===== src/rtl/dmux_1x2_sched.sv =====
// Streaming 1-to-2 demultiplexer scheduler: one-entry holding register per output, static or
// round-robin steering, per-output beat counters and a flush/drain FSM. Option macro: DMUX_BURST_EN.
module dmux_1x2_sched #(
  parameter int WIDTH     = 8,
  parameter int CNT_W     = 8,
  parameter int BURST_LEN = 4
) (
  input  logic             clk,
  input  logic             rst,
  input  logic             mode,
  input  logic             sel,
  input  logic             flush,
  input  logic             in_valid,
  output logic             in_ready,
  input  logic [WIDTH-1:0] in_data,
  output logic             out0_valid,
  input  logic             out0_ready,
  output logic [WIDTH-1:0] out0_data,
  output logic             out1_valid,
  input  logic             out1_ready,
  output logic [WIDTH-1:0] out1_data,
  output logic [CNT_W-1:0] cnt0,
  output logic [CNT_W-1:0] cnt1,
  output logic             rr_ptr,
  output logic             flush_done,
  output logic [1:0]       dbg_state
);

  // Handshake: a beat moves on a port in every cycle where its valid and ready are both high;
  // outN_valid never depends on outN_ready, while in_ready may depend on the destination's ready.

  typedef enum logic [1:0] {
    ST_RUN   = 2'd0,
    ST_FLUSH = 2'd1,
    ST_DONE  = 2'd2
  } state_t;

  state_t           r_state;
  logic             r_flush_done;
  logic             r_out0_valid;
  logic             r_out1_valid;
  logic [WIDTH-1:0] r_out0_data;
  logic [WIDTH-1:0] r_out1_data;
  logic [CNT_W-1:0] r_cnt0;
  logic [CNT_W-1:0] r_cnt1;
  logic             r_rr_ptr;

  logic w_dest;
  logic w_dest_free;
  logic w_accept;
  logic w_acc0;
  logic w_acc1;

  if (BURST_LEN < 1) begin : g_bad_burst_len
    $error("BURST_LEN must be >= 1");
  end

  assign w_dest      = mode ? r_rr_ptr : sel;
  assign w_dest_free = w_dest ? (!r_out1_valid || out1_ready) : (!r_out0_valid || out0_ready);
  assign in_ready    = (r_state == ST_RUN) && w_dest_free;
  assign w_accept    = in_valid && in_ready;
  assign w_acc0      = w_accept && !w_dest;
  assign w_acc1      = w_accept && w_dest;

  always_ff @(posedge clk or posedge rst) begin
    if (rst) begin
      r_out0_valid <= 1'b0;
      r_out0_data  <= '0;
      r_cnt0       <= '0;
    end else if (w_acc0) begin
      r_out0_valid <= 1'b1;
      r_out0_data  <= in_data;
      r_cnt0       <= r_cnt0 + CNT_W'(1);
    end else if (out0_ready) begin
      r_out0_valid <= 1'b0;
    end
  end

  always_ff @(posedge clk or posedge rst) begin
    if (rst) begin
      r_out1_valid <= 1'b0;
      r_out1_data  <= '0;
      r_cnt1       <= '0;
    end else if (w_acc1) begin
      r_out1_valid <= 1'b1;
      r_out1_data  <= in_data;
      r_cnt1       <= r_cnt1 + CNT_W'(1);
    end else if (out1_ready) begin
      r_out1_valid <= 1'b0;
    end
  end

`ifdef DMUX_BURST_EN
  localparam int BW = (BURST_LEN > 1) ? $clog2(BURST_LEN) : 1;
  localparam logic [BW-1:0] BURST_LAST = BW'(BURST_LEN - 1);

  logic [BW-1:0] r_burst_cnt;

  // The pointer advances only after BURST_LEN beats have gone to the current destination.
  always_ff @(posedge clk or posedge rst) begin
    if (rst) begin
      r_burst_cnt <= '0;
      r_rr_ptr    <= 1'b0;
    end else if (!mode) begin
      r_burst_cnt <= '0;
    end else if (w_accept) begin
      if (r_burst_cnt == BURST_LAST) begin
        r_burst_cnt <= '0;
        r_rr_ptr    <= ~r_rr_ptr;
      end else begin
        r_burst_cnt <= r_burst_cnt + BW'(1);
      end
    end
  end
`else
  always_ff @(posedge clk or posedge rst) begin
    if (rst) begin
      r_rr_ptr <= 1'b0;
    end else if (mode && w_accept) begin
      r_rr_ptr <= ~r_rr_ptr;
    end
  end
`endif

  // A beat accepted in the cycle flush is sampled still lands; FLUSH then only waits for both
  // holding registers to empty.
  always_ff @(posedge clk or posedge rst) begin
    if (rst) begin
      r_state      <= ST_RUN;
      r_flush_done <= 1'b0;
    end else begin
      r_flush_done <= 1'b0;
      case (r_state)
        ST_RUN: begin
          if (flush) r_state <= ST_FLUSH;
        end
        ST_FLUSH: begin
          if (!r_out0_valid && !r_out1_valid) begin
            r_state      <= ST_DONE;
            r_flush_done <= 1'b1;
          end
        end
        ST_DONE: begin
          r_state <= flush ? ST_FLUSH : ST_RUN;
        end
        default: r_state <= ST_RUN;
      endcase
    end
  end

  assign out0_valid = r_out0_valid;
  assign out0_data  = r_out0_data;
  assign out1_valid = r_out1_valid;
  assign out1_data  = r_out1_data;
  assign cnt0       = r_cnt0;
  assign cnt1       = r_cnt1;
  assign rr_ptr     = r_rr_ptr;
  assign flush_done = r_flush_done;
  assign dbg_state  = r_state;

endmodule


===== config.mk =====
export PLATFORM = ihp-sg13g2
export DESIGN_NAME = dmux_1x2_sched
export DESIGN_NICKNAME = d
export VERILOG_FILES = /design/src/rtl/dmux_1x2_sched.sv
export SDC_FILE = /design/constraint.sdc
export NUM_CORES = 1
export LEC_CHECK = 0
export ABC_CLOCK_PERIOD_IN_PS = 1200
export BUFFER_PORTS_ARGS = -buffer_cell sg13g2_buf_2
export CORE_MARGIN = 20
export CORE_UTILIZATION = 46
export DETAILED_ROUTE_END_ITERATION = 10
export GPL_TIMING_DRIVEN = 1
export HOLD_SLACK_MARGIN = 0.06
export PLACE_DENSITY = 0.86
export SLEW_MARGIN = 10
export SYNTH_ARGS = -nofsm -noshare
export SYNTH_HDL_FRONTEND = slang
export SYNTH_SLANG_ARGS = --single-unit

===== constraint.sdc =====
create_clock -name clk -period 1.2 [get_ports clk]
set_clock_uncertainty 0.2 [all_clocks]
set_input_delay 0.18 -clock clk [delete_from_list [all_inputs] [get_ports clk]]
set_output_delay 0.18 -clock clk [all_outputs]
set_load 0.02 [all_outputs]

===== ihp-sg13g2_excerpts/config.mk =====
# Excerpt of ihp-sg13g2/config.mk
# The design's config.mk overrides what is set with ?=.
export DONT_USE_CELLS += \
sg13g2_lgcp_1 \
sg13g2_sighold \
sg13g2_slgcp_1 \
sg13g2_dfrbp_2
export CORE_MARGIN ?= 17.5
export PLACE_DENSITY ?= 0.65
export MIN_ROUTING_LAYER    ?= Metal2
export MAX_ROUTING_LAYER    ?= Metal5

===== ihp-sg13g2_excerpts/tech.lef =====
# Excerpt of ihp-sg13g2/lef/sg13g2_tech.lef
LAYER Metal2
  TYPE ROUTING ;
  DIRECTION VERTICAL ;
  PITCH 0.48 ;
  WIDTH 0.20 ;
END Metal2
LAYER Metal3
  TYPE ROUTING ;
  DIRECTION HORIZONTAL ;
  PITCH 0.42 ;
  WIDTH 0.20 ;
END Metal3
LAYER Metal4
  TYPE ROUTING ;
  DIRECTION VERTICAL ;
  PITCH 0.48 ;
  WIDTH 0.20 ;
END Metal4
LAYER Metal5
  TYPE ROUTING ;
  DIRECTION HORIZONTAL ;
  PITCH 0.42 ;
  WIDTH 0.20 ;
END Metal5
# Excerpt of ihp-sg13g2/lef/sg13g2_stdcell.lef
SITE CoreSite
  CLASS CORE ;
  SIZE 0.48 BY 3.78 ;
END CoreSite

===== ihp-sg13g2_excerpts/setRC.tcl =====
# Excerpt of ihp-sg13g2/setRC.tcl
# Resistance in kohm and capacitance in pF, per um of wire. Final timing uses extracted values instead.
set_layer_rc -layer Metal2 -resistance 2.53519E-03 -capacitance 1.69121E-04
set_layer_rc -layer Metal3 -resistance 1.54329E-03 -capacitance 1.82832E-04
set_layer_rc -layer Metal4 -resistance 6.31424E-04 -capacitance 1.66454E-04
set_layer_rc -layer Metal5 -resistance 6.84051E-04 -capacitance 8.57431E-05
set_wire_rc -signal -resistance 2.07259E-03 -capacitance 1.73072E-04
set_wire_rc -clock -resistance 2.48603E-03 -capacitance 1.44812E-04

===== ihp-sg13g2_excerpts/cells.lib =====
/* Parts of the Liberty data used for synthesis and timing (excerpt, values as in the source). It
   holds, for a selection of cell families, the type with the most instances after synthesis of run
   1. Some cells of the worst setup path after layout of run 1 are included. Delay tables are given
   for some arcs of that path. Other cells, attributes and tables are omitted. */
/* ihp-sg13g2/lib/sg13g2_stdcell_typ_1p20V_25C.lib */
library (sg13g2_stdcell_typ_1p20V_25C) {
  delay_model : table_lookup;
  capacitive_load_unit (1,pf);
  leakage_power_unit : "1pW";
  time_unit : "1ns";
  voltage_unit : "1V";
  nom_temperature : 25;
  nom_voltage : 1.2;
  operating_conditions (sg13g2_stdcell_typ_1p20V_25C) {
    process : 1;
    temperature : 25;
    voltage : 1.2;
  }
  lu_table_template (TIMING_DELAY_7x7ds1) {
    variable_1 : input_net_transition;
    variable_2 : total_output_net_capacitance;
  }
  cell (sg13g2_buf_2) {
    area : 9.072;
    pin (X) {
      direction : "output";
      function : "A";
      max_capacitance : 0.6;
      timing () {
        related_pin : "A";
        timing_sense : positive_unate;
        timing_type : combinational;
        cell_fall (TIMING_DELAY_7x7ds1) {
          index_1 ("0.0186, 0.0966, 0.174, 0.3294, 0.6408, 1.263, 2.5074");
          index_2 ("0.001, 0.0468, 0.078, 0.1296, 0.216, 0.36, 0.6");
          values ( \
            "0.0610477, 0.122568, 0.157706, 0.215185, 0.311077, 0.470558, 0.736255", \
            "0.0973287, 0.160149, 0.195372, 0.252816, 0.348678, 0.508213, 0.773823", \
            "0.121182, 0.185907, 0.221283, 0.278717, 0.374545, 0.533945, 0.799671", \
            "0.154834, 0.224317, 0.259635, 0.317004, 0.4127, 0.572011, 0.837483", \
            "0.200369, 0.278554, 0.314848, 0.371552, 0.466412, 0.625818, 0.890958", \
            "0.25536, 0.348347, 0.386094, 0.442896, 0.537948, 0.696205, 0.961124", \
            "0.323575, 0.436744, 0.478766, 0.539276, 0.635419, 0.794093, 1.05872" \
          );
        }
      }
    }
    pin (A) {
      direction : "input";
      capacitance : 0.00261926;
    }
  }
  cell (sg13g2_dfrbpq_1) {
    area : 48.9888;
    cell_leakage_power : 510.516;
    pin (Q) {
      direction : "output";
      function : "IQ";
      max_capacitance : 0.3;
    }
    pin (CLK) {
      direction : "input";
      capacitance : 0.00276968;
    }
    pin (D) {
      direction : "input";
      capacitance : 0.00141962;
    }
    pin (RESET_B) {
      direction : "input";
      capacitance : 0.00508666;
    }
    ff (IQ,IQN) {
      clear : "RESET_B'";
      clocked_on : "CLK";
      next_state : "D";
    }
  }
  cell (sg13g2_dfrbpq_2) {
    area : 50.8032;
    pin (Q) {
      direction : "output";
      function : "IQ";
      max_capacitance : 0.6;
      timing () {
        related_pin : "CLK";
        timing_sense : non_unate;
        timing_type : rising_edge;
        cell_fall (TIMING_DELAY_7x7ds1) {
          index_1 ("0.0186, 0.0966, 0.174, 0.3294, 0.6408, 1.263, 2.5074");
          index_2 ("0.001, 0.0468, 0.078, 0.1296, 0.216, 0.36, 0.6");
          values ( \
            "0.166796, 0.229169, 0.264228, 0.321604, 0.417295, 0.576601, 0.841756", \
            "0.204373, 0.266674, 0.301771, 0.359087, 0.454836, 0.614001, 0.879566", \
            "0.229688, 0.291984, 0.327085, 0.384473, 0.480137, 0.639458, 0.904642", \
            "0.266348, 0.328652, 0.363775, 0.42114, 0.516847, 0.676008, 0.941281", \
            "0.317347, 0.379652, 0.414753, 0.472102, 0.567793, 0.727, 0.992259", \
            "0.386113, 0.448498, 0.483598, 0.540978, 0.636648, 0.795895, 1.06114", \
            "0.47277, 0.535037, 0.570129, 0.627507, 0.723248, 0.882508, 1.14765" \
          );
        }
      }
    }
    pin (CLK) {
      direction : "input";
      capacitance : 0.00277906;
    }
    pin (D) {
      direction : "input";
      capacitance : 0.00142328;
    }
    pin (RESET_B) {
      direction : "input";
      capacitance : 0.00513072;
    }
    ff (IQ,IQN) {
      clear : "RESET_B'";
      clocked_on : "CLK";
      next_state : "D";
    }
  }
  cell (sg13g2_mux2_2) {
    area : 19.9584;
    cell_leakage_power : 309.292;
    pin (X) {
      direction : "output";
      function : "(!S*A0)+(S*A1)";
      max_capacitance : 0.6;
      timing () {
        related_pin : "A1";
        timing_sense : positive_unate;
        timing_type : combinational;
        cell_fall (TIMING_DELAY_7x7ds1) {
          index_1 ("0.0186, 0.0966, 0.174, 0.3294, 0.6408, 1.263, 2.5074");
          index_2 ("0.001, 0.0468, 0.078, 0.1296, 0.216, 0.36, 0.6");
          values ( \
            "0.117097, 0.20561, 0.244723, 0.305047, 0.40191, 0.561859, 0.827866", \
            "0.1503, 0.239162, 0.278747, 0.338701, 0.435686, 0.595757, 0.861901", \
            "0.178017, 0.268907, 0.308448, 0.368704, 0.465944, 0.625961, 0.892192", \
            "0.221071, 0.316842, 0.357216, 0.418024, 0.515418, 0.675721, 0.941462", \
            "0.28414, 0.390032, 0.431855, 0.493296, 0.591081, 0.751658, 1.01794", \
            "0.367274, 0.490559, 0.535376, 0.600627, 0.697972, 0.85806, 1.12451", \
            "0.484591, 0.629114, 0.680247, 0.748529, 0.849482, 1.01056, 1.27616" \
          );
        }
      }
    }
    pin (A0) {
      direction : "input";
      capacitance : 0.00277208;
    }
    pin (A1) {
      direction : "input";
      capacitance : 0.00287527;
    }
    pin (S) {
      direction : "input";
      capacitance : 0.00504218;
    }
  }
  cell (sg13g2_nand4_1) {
    area : 10.8864;
    cell_leakage_power : 91.5718;
    pin (Y) {
      direction : "output";
      function : "!(A*B*C*D)";
      max_capacitance : 0.3;
    }
    pin (A) {
      direction : "input";
      capacitance : 0.00287103;
    }
    pin (B) {
      direction : "input";
      capacitance : 0.00301034;
    }
    pin (C) {
      direction : "input";
      capacitance : 0.00302907;
    }
    pin (D) {
      direction : "input";
      capacitance : 0.00299934;
    }
  }
  cell (sg13g2_nor2_1) {
    area : 7.2576;
    cell_leakage_power : 82.9235;
    pin (Y) {
      direction : "output";
      function : "!(A+B)";
      max_capacitance : 0.3;
    }
    pin (A) {
      direction : "input";
      capacitance : 0.00304068;
    }
    pin (B) {
      direction : "input";
      capacitance : 0.00291906;
    }
  }
  cell (sg13g2_xnor2_1) {
    area : 14.5152;
    cell_leakage_power : 194.767;
    pin (Y) {
      direction : "output";
      function : "!(A^B)";
      max_capacitance : 0.3;
    }
    pin (A) {
      direction : "input";
      capacitance : 0.00562179;
    }
    pin (B) {
      direction : "input";
      capacitance : 0.00508831;
    }
  }
}

; ---- Cells and area after synthesis of run 1, for the excerpt's cell types
[synth_cell_usage]
columns = cell_type, n, total_area_um2
row1 = dfrbpq_1, 38, 1861.6
row2 = xnor2_1, 15, 217.7
row3 = mux2_2, 9, 179.6
row4 = nand4_1, 7, 76.2
row5 = nor2_1, 5, 36.3
row6 = other types (18), 46, 517.1
row7 = all cells, 120, 2888.5

; ---- Cell delays on the worst setup path of the routed design of run 1
; Extracted parasitics: loads include the wires, and delays are computed at the effective capacitance, not at the whole load.
[layout_path_start]
kind = flip-flop to flip-flop
launch_clk_at_ns = 0.2168
[layout_arcs]
columns = cell_type, arc, edges, input_wire_delay_ns, in_slew_ns, fanout, load_pF, arc_delay_ns, out_arrival_ns
row1 = dfrbpq_2, CLK->Q, rise->fall, 0.0000, 0.0418, 2, 0.0090, 0.1888, 0.4056
row2 = mux2_2, A1->X, fall->fall, 0.0001, 0.0278, 3, 0.0225, 0.1624, 0.5682
row3 = buf_2, A->X, fall->fall, 0.0003, 0.0650, 2, 0.0119, 0.0974, 0.6659
row4 = nor4_2, D->Y, fall->rise, 0.0001, 0.0317, 2, 0.0084, 0.1113, 0.7773
row5 = buf_2, A->X, rise->rise, 0.0001, 0.1314, 6, 0.0259, 0.1433, 0.9206
row6 = buf_1, A->X, rise->rise, 0.0004, 0.0649, 1, 0.0101, 0.0963, 1.0174
row7 = buf_8, A->X, rise->rise, 0.0001, 0.0507, 2, 0.0176, 0.0779, 1.0954
row8 = nand2_2, B->Y, rise->fall, 0.0002, 0.0235, 1, 0.0059, 0.0457, 1.1414
row9 = xnor2_1, B->Y, fall->fall, 0.0000, 0.0463, 1, 0.0017, 0.0863, 1.2277
[layout_path_end]
t_arrival_ns = 1.2277
t_required_ns = 1.1038
path_slack_ns = -0.1239

==> results of run 1 <==
==> cell usage in the layout (no fill, tap or decap), types with 2 or more instances in the layout <==
| cell type | synthesis | final |
|---|---|---|
| sg13g2_buf_2 | 0 | 58 |
| sg13g2_dfrbpq_1 | 38 | 35 |
| sg13g2_buf_1 | 0 | 25 |
| sg13g2_xnor2_1 | 15 | 15 |
| sg13g2_dlygate4sd3_1 | 0 | 13 |
| sg13g2_buf_4 | 1 | 10 |
| sg13g2_mux2_2 | 9 | 9 |
| sg13g2_mux2_1 | 8 | 8 |
| sg13g2_nand4_1 | 7 | 7 |
| sg13g2_nand3_1 | 6 | 6 |
| sg13g2_inv_1 | 4 | 5 |
| sg13g2_buf_8 | 1 | 5 |
| sg13g2_nand2_2 | 1 | 4 |
| sg13g2_nor2_2 | 0 | 3 |
| sg13g2_nand2b_1 | 4 | 3 |
| sg13g2_nand2_1 | 6 | 3 |
| sg13g2_o21ai_1 | 3 | 3 |
| sg13g2_nor3_1 | 4 | 3 |
| sg13g2_dfrbpq_2 | 0 | 3 |
| sg13g2_nor2_1 | 5 | 2 |
==> layout make-up <==
type                       instances  share of cell area, %
sequential                        38                   45.6
clock buffer                      14                   4.08
clock inverter                     2                  0.266
multi-input combinational         76                   24.6
timing repair buffer              97                   24.8
inverter                           4                  0.576
==> worst max-delay path, delay by kind of cell (launching register included) <==
family | cells | cell delay (ps)
xor gates and xnor gates | 1 | 90
buffers and inverters | 4 | 420
DFF | 1 | 190
muxes | 1 | 160
and+or+nand+nor | 2 | 160
==> where the power goes <==
group          total [mW]  internal, mW  switching (mW)
Clock               0.612         0.326           0.286
Sequential           2.64          2.41           0.229
Combinational        1.57         0.785           0.788
Total                4.82          3.52            1.30
==> timing repair <==
item / CTS / global route
endpoints found under the setup margin: 9 / 31
pin swaps: 4 / 2
endpoints found under the hold margin: 27 / 0
hold buffers: 13 / 0
gates cloned: 0 / 0
setup buffers: 7 / 2
gates resized for setup: 8 / 5
==> metal layers <==
layer	part of all wire (%)	vias up	wire length (um)	global-route usage, %
Metal2	56	572	3380	15.8
Metal5	0	-	0	0
Metal1	-	667	-	-
Metal4	0.87	0	53	0
Metal3	43	12	2640	8.74
==> cells by family (layout without fill, tap and decap cells) <==
| family | after synthesis | in the layout | synth area share [%] |
|---|---|---|---|
| simple gates | 39 | 39 | 12.9 |
| xor+xnor | 16 | 16 | 8.04 |
| flops | 38 | 38 | 64.4 |
| buf+inv | 6 | 117 | 2.07 |
| mux | 17 | 17 | 11.2 |
| compound gates | 4 | 4 | 1.26 |
==> sequential cells by signal, summed over array words and instances (netlist names) <==
name,cells
cnt0,8
dbg_state,2
out1_data,8
cnt1,8
out1_valid,1
out0_data,8
flush_done,1
out0_valid,1
rr_ptr,1
==> through the flow <==
step           total power [mW]  utilization [%]  cell area, sq um
3_5_place_dp               4.08             59.6              3550
4_1_cts                    4.79             67.8              4030
2_1_floorplan              3.44                -              2900
5_1_grt                    5.05             68.8              4090
6_report                   4.82             68.8              4090
3_3_place_gp               4.03             59.6              3550
==> path summary, 6_finish.rpt <==
| kind | to |
|---|---|
| min reg2reg | cnt1[7] |
| min | cnt1[7] |
| max in group asynchronous | cnt0[5] |
| max | cnt0[1] |
| max reg2reg | cnt0[1] |
| min in group asynchronous | out1_data[1] |
==> results by group, run 1 <==
Synth
  – Gate count after technology mapping: 120
  – Cell type contributing the most total cell area after synthesis: sg13g2_dfrbpq_1
  – Dominant cell by count in the synthesized netlist: sg13g2_dfrbpq_1
  – Area of the mapped netlist: 0.00289 sq mm
  – Cell types with the highest counts after synthesis: 38 x sg13g2_dfrbpq_1, 15 x sg13g2_xnor2_1, 9 x sg13g2_mux2_2
  – Synth unique cells: 23
  – Most common flop cell mapped by yosys: sg13g2_dfrbpq_1
  – Cell types occupying the most area after synthesis: sg13g2_dfrbpq_1 64%, sg13g2_xnor2_1 7.5%, sg13g2_mux2_2 6.2%
  – Top-area cell type share of the netlist area: 64.4%
  – Post-synthesis average cell area: about 24 sq um
  – Synthesized netlist net count: 136
  – Synthesis Warnings: 1
  – Portion of the post-synthesis area used by sequential elements: 64.4%
  – Flip-flop and latch count after synthesis: 38

Finish
  – Nets: 242
  – Share of cells above drive strength 1: 42.4%
  – Count of placed standard cells in the final layout, fillers left out: 231
  – Multi-input combinational cell area: 0.00101 sq mm
  – Number of filler instances in the final layout: 266
  – Number of inserted diodes: 0
  – Area taken by flip-flops and latches: 0.00187 sq mm
  – Growth of design area from synthesis to finish: 41.6%

Power and ir drop
  – Worst ir drop on vdd: between 10 and 15 mV
  – Pwr per Cell Area: about 1200 mW/mm^2
  – Cell leakage power: 151 nW

Floorplanning
  – Vertical die dimension: 119 um
  – DIE WIDTH: ~120 um
  – Starting utilization of the core area: 48.5%
  – Die footprint: 0.0142 sq mm
  – Cell Rows: 20
  – I/O pin count: 55
  – Std-Cell Core Area: 0.00595 sq mm
  – Tap cell count: 0

Clock tree
  – Buffer levels on the longest clock path: 2
  – Clk root buf: sg13g2_buf_4
  – CTS clk-pin slew, worst paths: 40 ps
  – CTS tree: done
  – Clock buffers created by TritonCTS: 9
  – Insertion delay of the later-clocked pin in the worst-skew pair: around 220 ps
  – Maximum level of the CTS H-tree: 3
  – Number of clock sinks seen by CTS: 38

Min path
  – Cell count of the worst hold path: 1
  – Worst min path class: reg -> reg
  – HP Start: cnt1[7]

Worst setup path
  – Reg2Reg Depth: 8
  – Library cell contributing the largest single delay on the critical path: sg13g2_dfrbpq_2
  – CP Data Arrival Time: 1230 ps
  – Largest incremental delay on the critical path: 190 ps
  – Startpoint Class: flop
  – CP max FO: 6
  – Most frequent cell on the critical path: sg13g2_buf_2
  – Launch point of the worst path: rr_ptr
  – Critical R2R Launch: rr_ptr
  – Cell-by-cell trace of the critical path: mux2_2 > buf_2 > nor4_2 > buf_2 > buf_1 > buf_8 > nand2_2 > xnor2_1
  – Critical path class: reg -> reg
  – Endpoint type of the worst setup path: flop
  – Flop2flop setup slack: -120 ps
  – Required arrival time at the worst endpoint: 1100 ps

STA
  – Top achievable clock speed: 755 MHz
  – RSZ-0062 raised after global routing: true
  – Worst Max-Slew Pin Slew: 241 ps
  – Count of final hold-check violations: 0
  – Setup violations, final: 25
  – Worst-case setup margin in the final layout: -124 ps
  – Worst relative slew slack: 90.4%
  – Fraction of the cycle the final worst path needs: 110%
  – Min cycle time layout: roughly 1300 ps
  – Pins over their fanout limit: 0
  – Max-slew violations: 0
  – Post-Route Setup TNS: -1360 ps
  – Hold slack: 90.7 ps

Global route
  – Maximum number of pins on one net before global-route repair: 9
  – First-pass GRT wire length: 8990 um
  – Vias in the first global route: about 1300
  – Initial antenna violation count: 0
  – Global-route congestion overflow total: 0
  – GRT Overall Usage: 5.90%

Detailed routing
  – DRC: 0
  – Wirelength, routed: 6070 um
  – Routed vias/inst: around 5.4
  – Vias after detailed routing: 1251
  – Post-route antenna net violation count: 0
  – Wire per inst: 26.3 um
  – Initial drt markers: 71
  – Number of search-and-repair iterations in the first detailed-routing pass: 4

Run status
  – Violations in the final reports: negative setup slack
  – Result of the run: complete, but fails checks

Place
  – Number of placed instances with taps included: 193
  – Number of buffers added on ports: 54
  – Final weighted congestion in routability-driven placement: about 0.55
  – HPWL Detailed: 4530 um
  – Setup WS pre-CTS: -133 ps

Run
  – Max-cap check violation count: 0
Note: power is estimated with default switching activity, not from simulation.
==> run 2, diff against run 1 <==
--- a/config.mk
+++ b/config.mk
@@ -7,12 +7,13 @@
 export LEC_CHECK = 0
 export ABC_CLOCK_PERIOD_IN_PS = 1200
 export BUFFER_PORTS_ARGS = -buffer_cell sg13g2_buf_2
-export CORE_MARGIN = 20
-export CORE_UTILIZATION = 46
+export CORE_MARGIN = 22
+export CORE_UTILIZATION = 47
+export CTS_BUF_LIST = sg13g2_buf_8
 export DETAILED_ROUTE_END_ITERATION = 10
 export GPL_TIMING_DRIVEN = 1
 export HOLD_SLACK_MARGIN = 0.06
-export PLACE_DENSITY = 0.86
+export PLACE_DENSITY = 0.88
 export SLEW_MARGIN = 10
 export SYNTH_ARGS = -nofsm -noshare
 export SYNTH_HDL_FRONTEND = slang
==> run 2 against run 1 <==
Compared with the run above:
- the run still ends with negative setup slack unresolved
- utilization rose by 0.97 points
- combinational power barely moved
- via count fell by 2.5%
- first-iteration DRC count fell by 27%
- die area rose by 5.4%
- total power rose by 6.4%
- critical path depth fell by 1
- non-clock buffer count fell by 4
- largest cell class unchanged
- highest routed layer unchanged
==> results by group, run 2 (synthesis results as in run 1) <==
Place
  – Final weighted congestion in routability-driven placement: 0.534
  – Number of buffers added on ports: 54
  – Number of placed instances with taps included: 193
  – HPWL Detailed: 4760 um

STA
  – Max-slew violations: 0
  – Fraction of the cycle the final worst path needs: 112%
  – Post-Route Setup TNS: -1890 ps
  – RSZ-0062 raised after global routing: true
  – Worst Max-Slew Pin Slew: between 200 and 250 ps
  – Hold slack: 73.5 ps
  – Setup violations, final: 30
  – Worst relative slew slack: 90.8%
  – Pins over their fanout limit: 0
  – Top achievable clock speed: approximately 750 MHz
  – Worst-case setup margin in the final layout: -142 ps
  – Count of final hold-check violations: 0
  – Min cycle time layout: 1340 ps

Power and ir drop
  – Overall power of the completed layout: 5.13 mW
  – Part of the power in registers: 51.3%
  – Worst ir drop on vdd: 6.97 mV
  – Internal power: 3.77 mW
  – Sw Share: 26.5%
  – Net switching component of the power: 1.36 mW
  – Pwr per Cell Area: 1240 mW/mm^2
  – Logic gate share of total power: 31.2%
  – Cell leakage power: 148 nW
  – Clock network fraction of total power: roughly 17%

Worst setup path
  – Launch point of the worst path: rr_ptr
  – Critical R2R Launch: rr_ptr
  – Critical path class: reg -> out
  – Required arrival time at the worst endpoint: 820 ps
  – Most frequent cell on the critical path: sg13g2_buf_2
  – Largest incremental delay on the critical path: 180 ps
  – CP Data Arrival Time: 960 ps
  – CP max FO: 3
  – Endpoint type of the worst setup path: output port
  – Library cell contributing the largest single delay on the critical path: sg13g2_dfrbpq_2
  – Startpoint Class: flop
  – Cell-by-cell trace of the critical path: mux2_2 > buf_2 > buf_8 > buf_2 > a21oi_2 > nor2_1 > buf_2

Clock tree
  – Clock buffers created by TritonCTS: 9
  – Buffer levels on the longest clock path: 2
  – Maximum level of the CTS H-tree: 3
  – Insertion delay of the later-clocked pin in the worst-skew pair: 170 ps
  – CTS clk-pin slew, worst paths: 30 ps
  – Number of clock sinks seen by CTS: 38
  – Clk root buf: sg13g2_buf_8
  – CTS tree: done

Global route
  – Global-route congestion overflow total: 0
  – GRT Overall Usage: 6.03%
  – First-pass GRT wire length: 9330 um
  – Maximum number of pins on one net before global-route repair: 9
  – Vias in the first global route: roughly 1300
  – Initial antenna violation count: 0

Floorplanning
  – Cell Rows: 20
  – Tap cell count: 0
  – DIE WIDTH: approximately 120 um
  – I/O pin count: 55
  – Starting utilization of the core area: 48.8%
  – Std-Cell Core Area: 0.00591 sq mm
  – Vertical die dimension: 122 um
  – Die footprint: approximately 0.015 sq mm

Detailed routing
  – Wirelength, routed: 6360 um
  – Post-route antenna net violation count: 0
  – Initial drt markers: 52
  – Metal4 Routed Length: roughly 110 um
  – Routed vias/inst: 5.42
  – Routed Metal2 length: 3540 um
  – Wire per inst: about 28 um
  – Number of search-and-repair iterations in the first detailed-routing pass: 4
  – Max layer used: Metal4
  – DRC: 0
  – Wire length on Metal3: 2700 um
  – Vias after detailed routing: 1220

Finish
  – Commonest cells after routing, fill and taps aside: 58 x sg13g2_buf_2, 35 x sg13g2_dfrbpq_1, 17 x sg13g2_buf_1, 16 x sg13g2_buf_8, 15 x sg13g2_xnor2_1
  – Share of cells above drive strength 1: 43.6%
  – Number of inserted diodes: 0
  – Growth of design area from synthesis to finish: 42.8%
  – Core utilization of the finished layout: a little over two thirds
  – Commonest non-fill, non-tap cell in the layout: sg13g2_buf_2
  – Count of placed standard cells in the final layout, fillers left out: about 230
  – Nets: 238

Run status
  – Result of the run: complete, but fails checks
  – Violations in the final reports: negative setup slack

Run
  – Max-cap check violation count: 0

Min path
  – HP Start: cnt1[7]
  – Worst min path class: reg -> reg
run 2: changes by cell type in the layout (fill, tap and decap cells not counted), sizes merged:
cell / previous run / this run
buf: 98 / 92
dlygate4sd3: 13 / 10
inv: 6 / 9
run 2: cell type report:
class	count	area, sq um
clock buffer	9	212
clock inverter	5	27.2
fill	260	1790
inverter	4	23.6
multi-input combinational	76	1000
sequential	38	1870
timing repair buffer	93	992
run 2: stage by stage:
| stage | setup WS (ps) | area (sq um) |
|---|---|---|
| detailed placement | -162 | 3520 |
| finish | -142 | 4120 |
| global route | -170 | 4120 |
| floorplan | -67.8 | 2900 |
| CTS | -116 | 4020 |
| global placement | -99.0 | 3520 |
run 2: layer usage:
metal | vias up | GRT usage [%]
Metal2 | 543 | 15.9
Metal3 | 22 | 9.07
Metal1 | 655 | -
Metal5 | - | 0
Metal4 | 0 | 0.0328
run 2: path summary, 6_finish.rpt:
check	endpoint	cells after the start	slack [ps]
setup reg to reg	cnt0[6]	5	-100
max in group asynchronous	cnt1[0]	3	480
hold / removal	cnt1[7]	1	70
min in group asynchronous	rr_ptr	3	250
hold reg to reg	cnt1[7]	1	70
setup / recovery	in_ready	7	-140
run 2: timing repair:
item                                   in CTS  in global routing
pin swaps                                   7                  6
setup endpoints to repair                  25                 30
setup buffers                               5                  4
hold buffers                               10                  0
resized for setup                           6                 11
endpoints found under the hold margin      19                  0
run 2: power groups by stage:
| stage | sequential [mW] | combinational, mW | clock [mW] |
|---|---|---|---|
| global placement | 2.62 | 1.40 | 0 |
| finish | 2.63 | 1.60 | 0.893 |
| global route | 2.68 | 1.72 | 0.956 |
| CTS | 2.63 | 1.54 | 0.909 |
| detailed placement | 2.65 | 1.44 | 0 |
| floorplan | 2.91 | 0.530 | 0 |
run 2: critical path: cells and delay by family, from the launching register on:
| family | cells | cell delay, ps |
|---|---|---|
| flops | 1 | 180 |
| mux | 1 | 140 |
| simple gates | 1 | 40 |
| buf+inv | 4 | 350 |
| compound gates | 1 | 70 |
==> run 3, diff against run 2 <==
==> constraint.sdc (replaced) <==
create_clock -name clk -period 1.2 [get_ports clk]
set_clock_uncertainty 0.2 [all_clocks]
set_input_delay 0.06 -clock clk [delete_from_list [all_inputs] [get_ports clk]]
set_output_delay 0.06 -clock clk [all_outputs]
set_load 0.02 [all_outputs]
==> run 3 against run 2 <==
Compared with the run above:
- largest cell class unchanged
- the run still ends with negative setup slack unresolved
- wire length grew 4.9%
- register-to-register slack gained 30 ps
- combinational power is essentially flat
- critical path type is now reg -> reg
- count of clock-buffer cells in the layout is the same
==> results by group, run 3 (synthesis results as in run 1) <==
Run status
  – Result of the run: complete, but fails checks
  – Violations in the final reports: negative setup slack

STA
  – Hold slack: 44.7 ps
  – Worst Max-Slew Pin Slew: 237 ps
  – Min cycle time layout: between 1000 and 1500 ps
  – Fraction of the cycle the final worst path needs: 106%
  – Max-slew violations: 0
  – Post-Route Setup TNS: -760 ps
  – Worst-case setup margin in the final layout: -67.4 ps
  – Worst relative slew slack: 90.6%
  – Pins over their fanout limit: 0
  – Setup violations, final: 25
  – Top achievable clock speed: 789 MHz
  – Count of final hold-check violations: 0
  – RSZ-0062 raised after global routing: true

Detailed routing
  – Routed vias/inst: 5.57
  – Wirelength, routed: 6660 um
  – Vias after detailed routing: between 1000 and 1500
  – Post-route antenna net violation count: 0
  – Routed Metal2 length: 3870 um
  – Number of search-and-repair iterations in the first detailed-routing pass: 5
  – Metal4 Routed Length: 168 um
  – DRC: 0
  – Initial drt markers: 59
  – Wire length on Metal3: 2620 um
  – Wire per inst: 28.5 um

Place
  – Final weighted congestion in routability-driven placement: 0.519
  – HPWL Detailed: roughly 4800 um
  – Number of buffers added on ports: between 50 and 60
  – Number of placed instances with taps included: 191
  – Setup WS pre-CTS: -91.5 ps
  – Post-placement cell area: 0.00351 sq mm

Min path
  – Worst min path class: in -> reg
  – HP Start: sel

Floorplanning
  – Vertical die dimension: roughly 120 um
  – Die footprint: 0.0150 sq mm
  – Tap cell count: 0
  – DIE WIDTH: 122 um
  – Cell Rows: 20
  – I/O pin count: 55
  – Starting utilization of the core area: a little under 50%
  – Std-Cell Core Area: 0.00591 sq mm

Worst setup path
  – CP delay by family, top: simple AND/OR/NAND/NOR gates
  – Count of buffer and inverter cells on the critical path: 1
  – Critical path class: reg -> reg
  – Largest incremental delay on the critical path: roughly 180 ps
  – CP Data Arrival Time: 1110 ps
  – Endpoint type of the worst setup path: flop
  – Startpoint Class: flop
  – CP max FO: 7
  – Launch point of the worst path: rr_ptr
  – Cell-by-cell trace of the critical path: mux2_2 > nor4_2 > buf_4 > nand4_1 > xnor2_1
  – Required arrival time at the worst endpoint: 1050 ps
  – Critical R2R Launch: rr_ptr
  – Library cell contributing the largest single delay on the critical path: sg13g2_dfrbpq_2

Clock tree
  – Clk root buf: sg13g2_buf_8
  – Buffer levels on the longest clock path: 2
  – CTS clk-pin slew, worst paths: 30 ps
  – Insertion delay of the later-clocked pin in the worst-skew pair: 170 ps
  – Clock buffers created by TritonCTS: 9
  – Maximum level of the CTS H-tree: 3
  – CTS tree: done
  – Number of clock sinks seen by CTS: 38

Global route
  – Vias in the first global route: 1386
  – Initial antenna violation count: 0
  – First-pass GRT wire length: 9890 um
  – Maximum number of pins on one net before global-route repair: 9
  – Global-route congestion overflow total: 0
  – GRT Overall Usage: 6.39%

Finish
  – Share of cells above drive strength 1: 36.3%
  – Commonest non-fill, non-tap cell in the layout: sg13g2_buf_2
  – Post-layout instance area: 0.00412 sq mm
  – Number of inserted diodes: 0
  – Commonest cells after routing, fill and taps aside: 55 x sg13g2_buf_2, 35 x sg13g2_dfrbpq_1, 27 x sg13g2_buf_1, 15 x sg13g2_xnor2_1, 14 x sg13g2_dlygate4sd3_1
  – Growth of design area from synthesis to finish: 42.5%
  – Nets: approximately 250
  – Core utilization of the finished layout: a little over two thirds
  – Count of placed standard cells in the final layout, fillers left out: 234

Power and ir drop
  – Overall power of the completed layout: 5.12 mW
  – Pwr per Cell Area: between 1000 and 1500 mW/mm^2
  – Worst ir drop on vdd: 21.0 mV
  – Cell leakage power: 147 nW

Run
  – Max-cap check violation count: 0
run 3: area by class of cell:
| cell class | instances | area, sq um |
|---|---|---|
| clock buffer | 9 | 212 |
| clock inverter | 7 | 38.1 |
| fill | 263 | 1800 |
| inverter | 4 | 21.8 |
| multi-input combinational | 76 | 978 |
| sequential | 38 | 1870 |
| timing repair buffer | 100 | 1000 |
run 3: metal layers:
layer / vias to the layer above / global-route usage (%) / part of all wire [%]
Metal2: 603 / 18.2 / 58
Metal4: 0 / 0.164 / 2.5
Metal5: - / 0 / 0
Metal1: 673 / - / -
Metal3: 27 / 8.53 / 39
run 3: final timing paths:
kind / to / slack [ps] / cells past startpoint
min in group asynchronous: cnt0[3] / 390 / 3
worst max register to register: cnt0[7] / -70 / 5
worst min register to register: cnt1[7] / 80 / 1
worst min-delay path: out0_valid / 40 / 4
max in group asynchronous: cnt1[0] / 110 / 4
worst max-delay path: cnt0[7] / -70 / 5
run 3: report_power, final:
group	switching (mW)	internal, mW	total, mW
Sequential	0.206	2.41	2.62
Combinational	0.830	0.754	1.58
Clock	0.349	0.568	0.917
run 3: worst reg2reg max path, stage by stage, from the launching register on:
cell	delay, ps
sg13g2_dfrbpq_2	180
sg13g2_mux2_2	150
sg13g2_nor4_2	180
sg13g2_buf_4	160
sg13g2_nand4_1	150
sg13g2_xnor2_1	130
run 3: repair_timing:
action	in CTS	in global routing
hold endpoints to repair	24	0
setup buffers	5	7
endpoints found under the setup margin	14	31
resized for setup	1	6
pin swaps	2	8
hold buffers	16	0
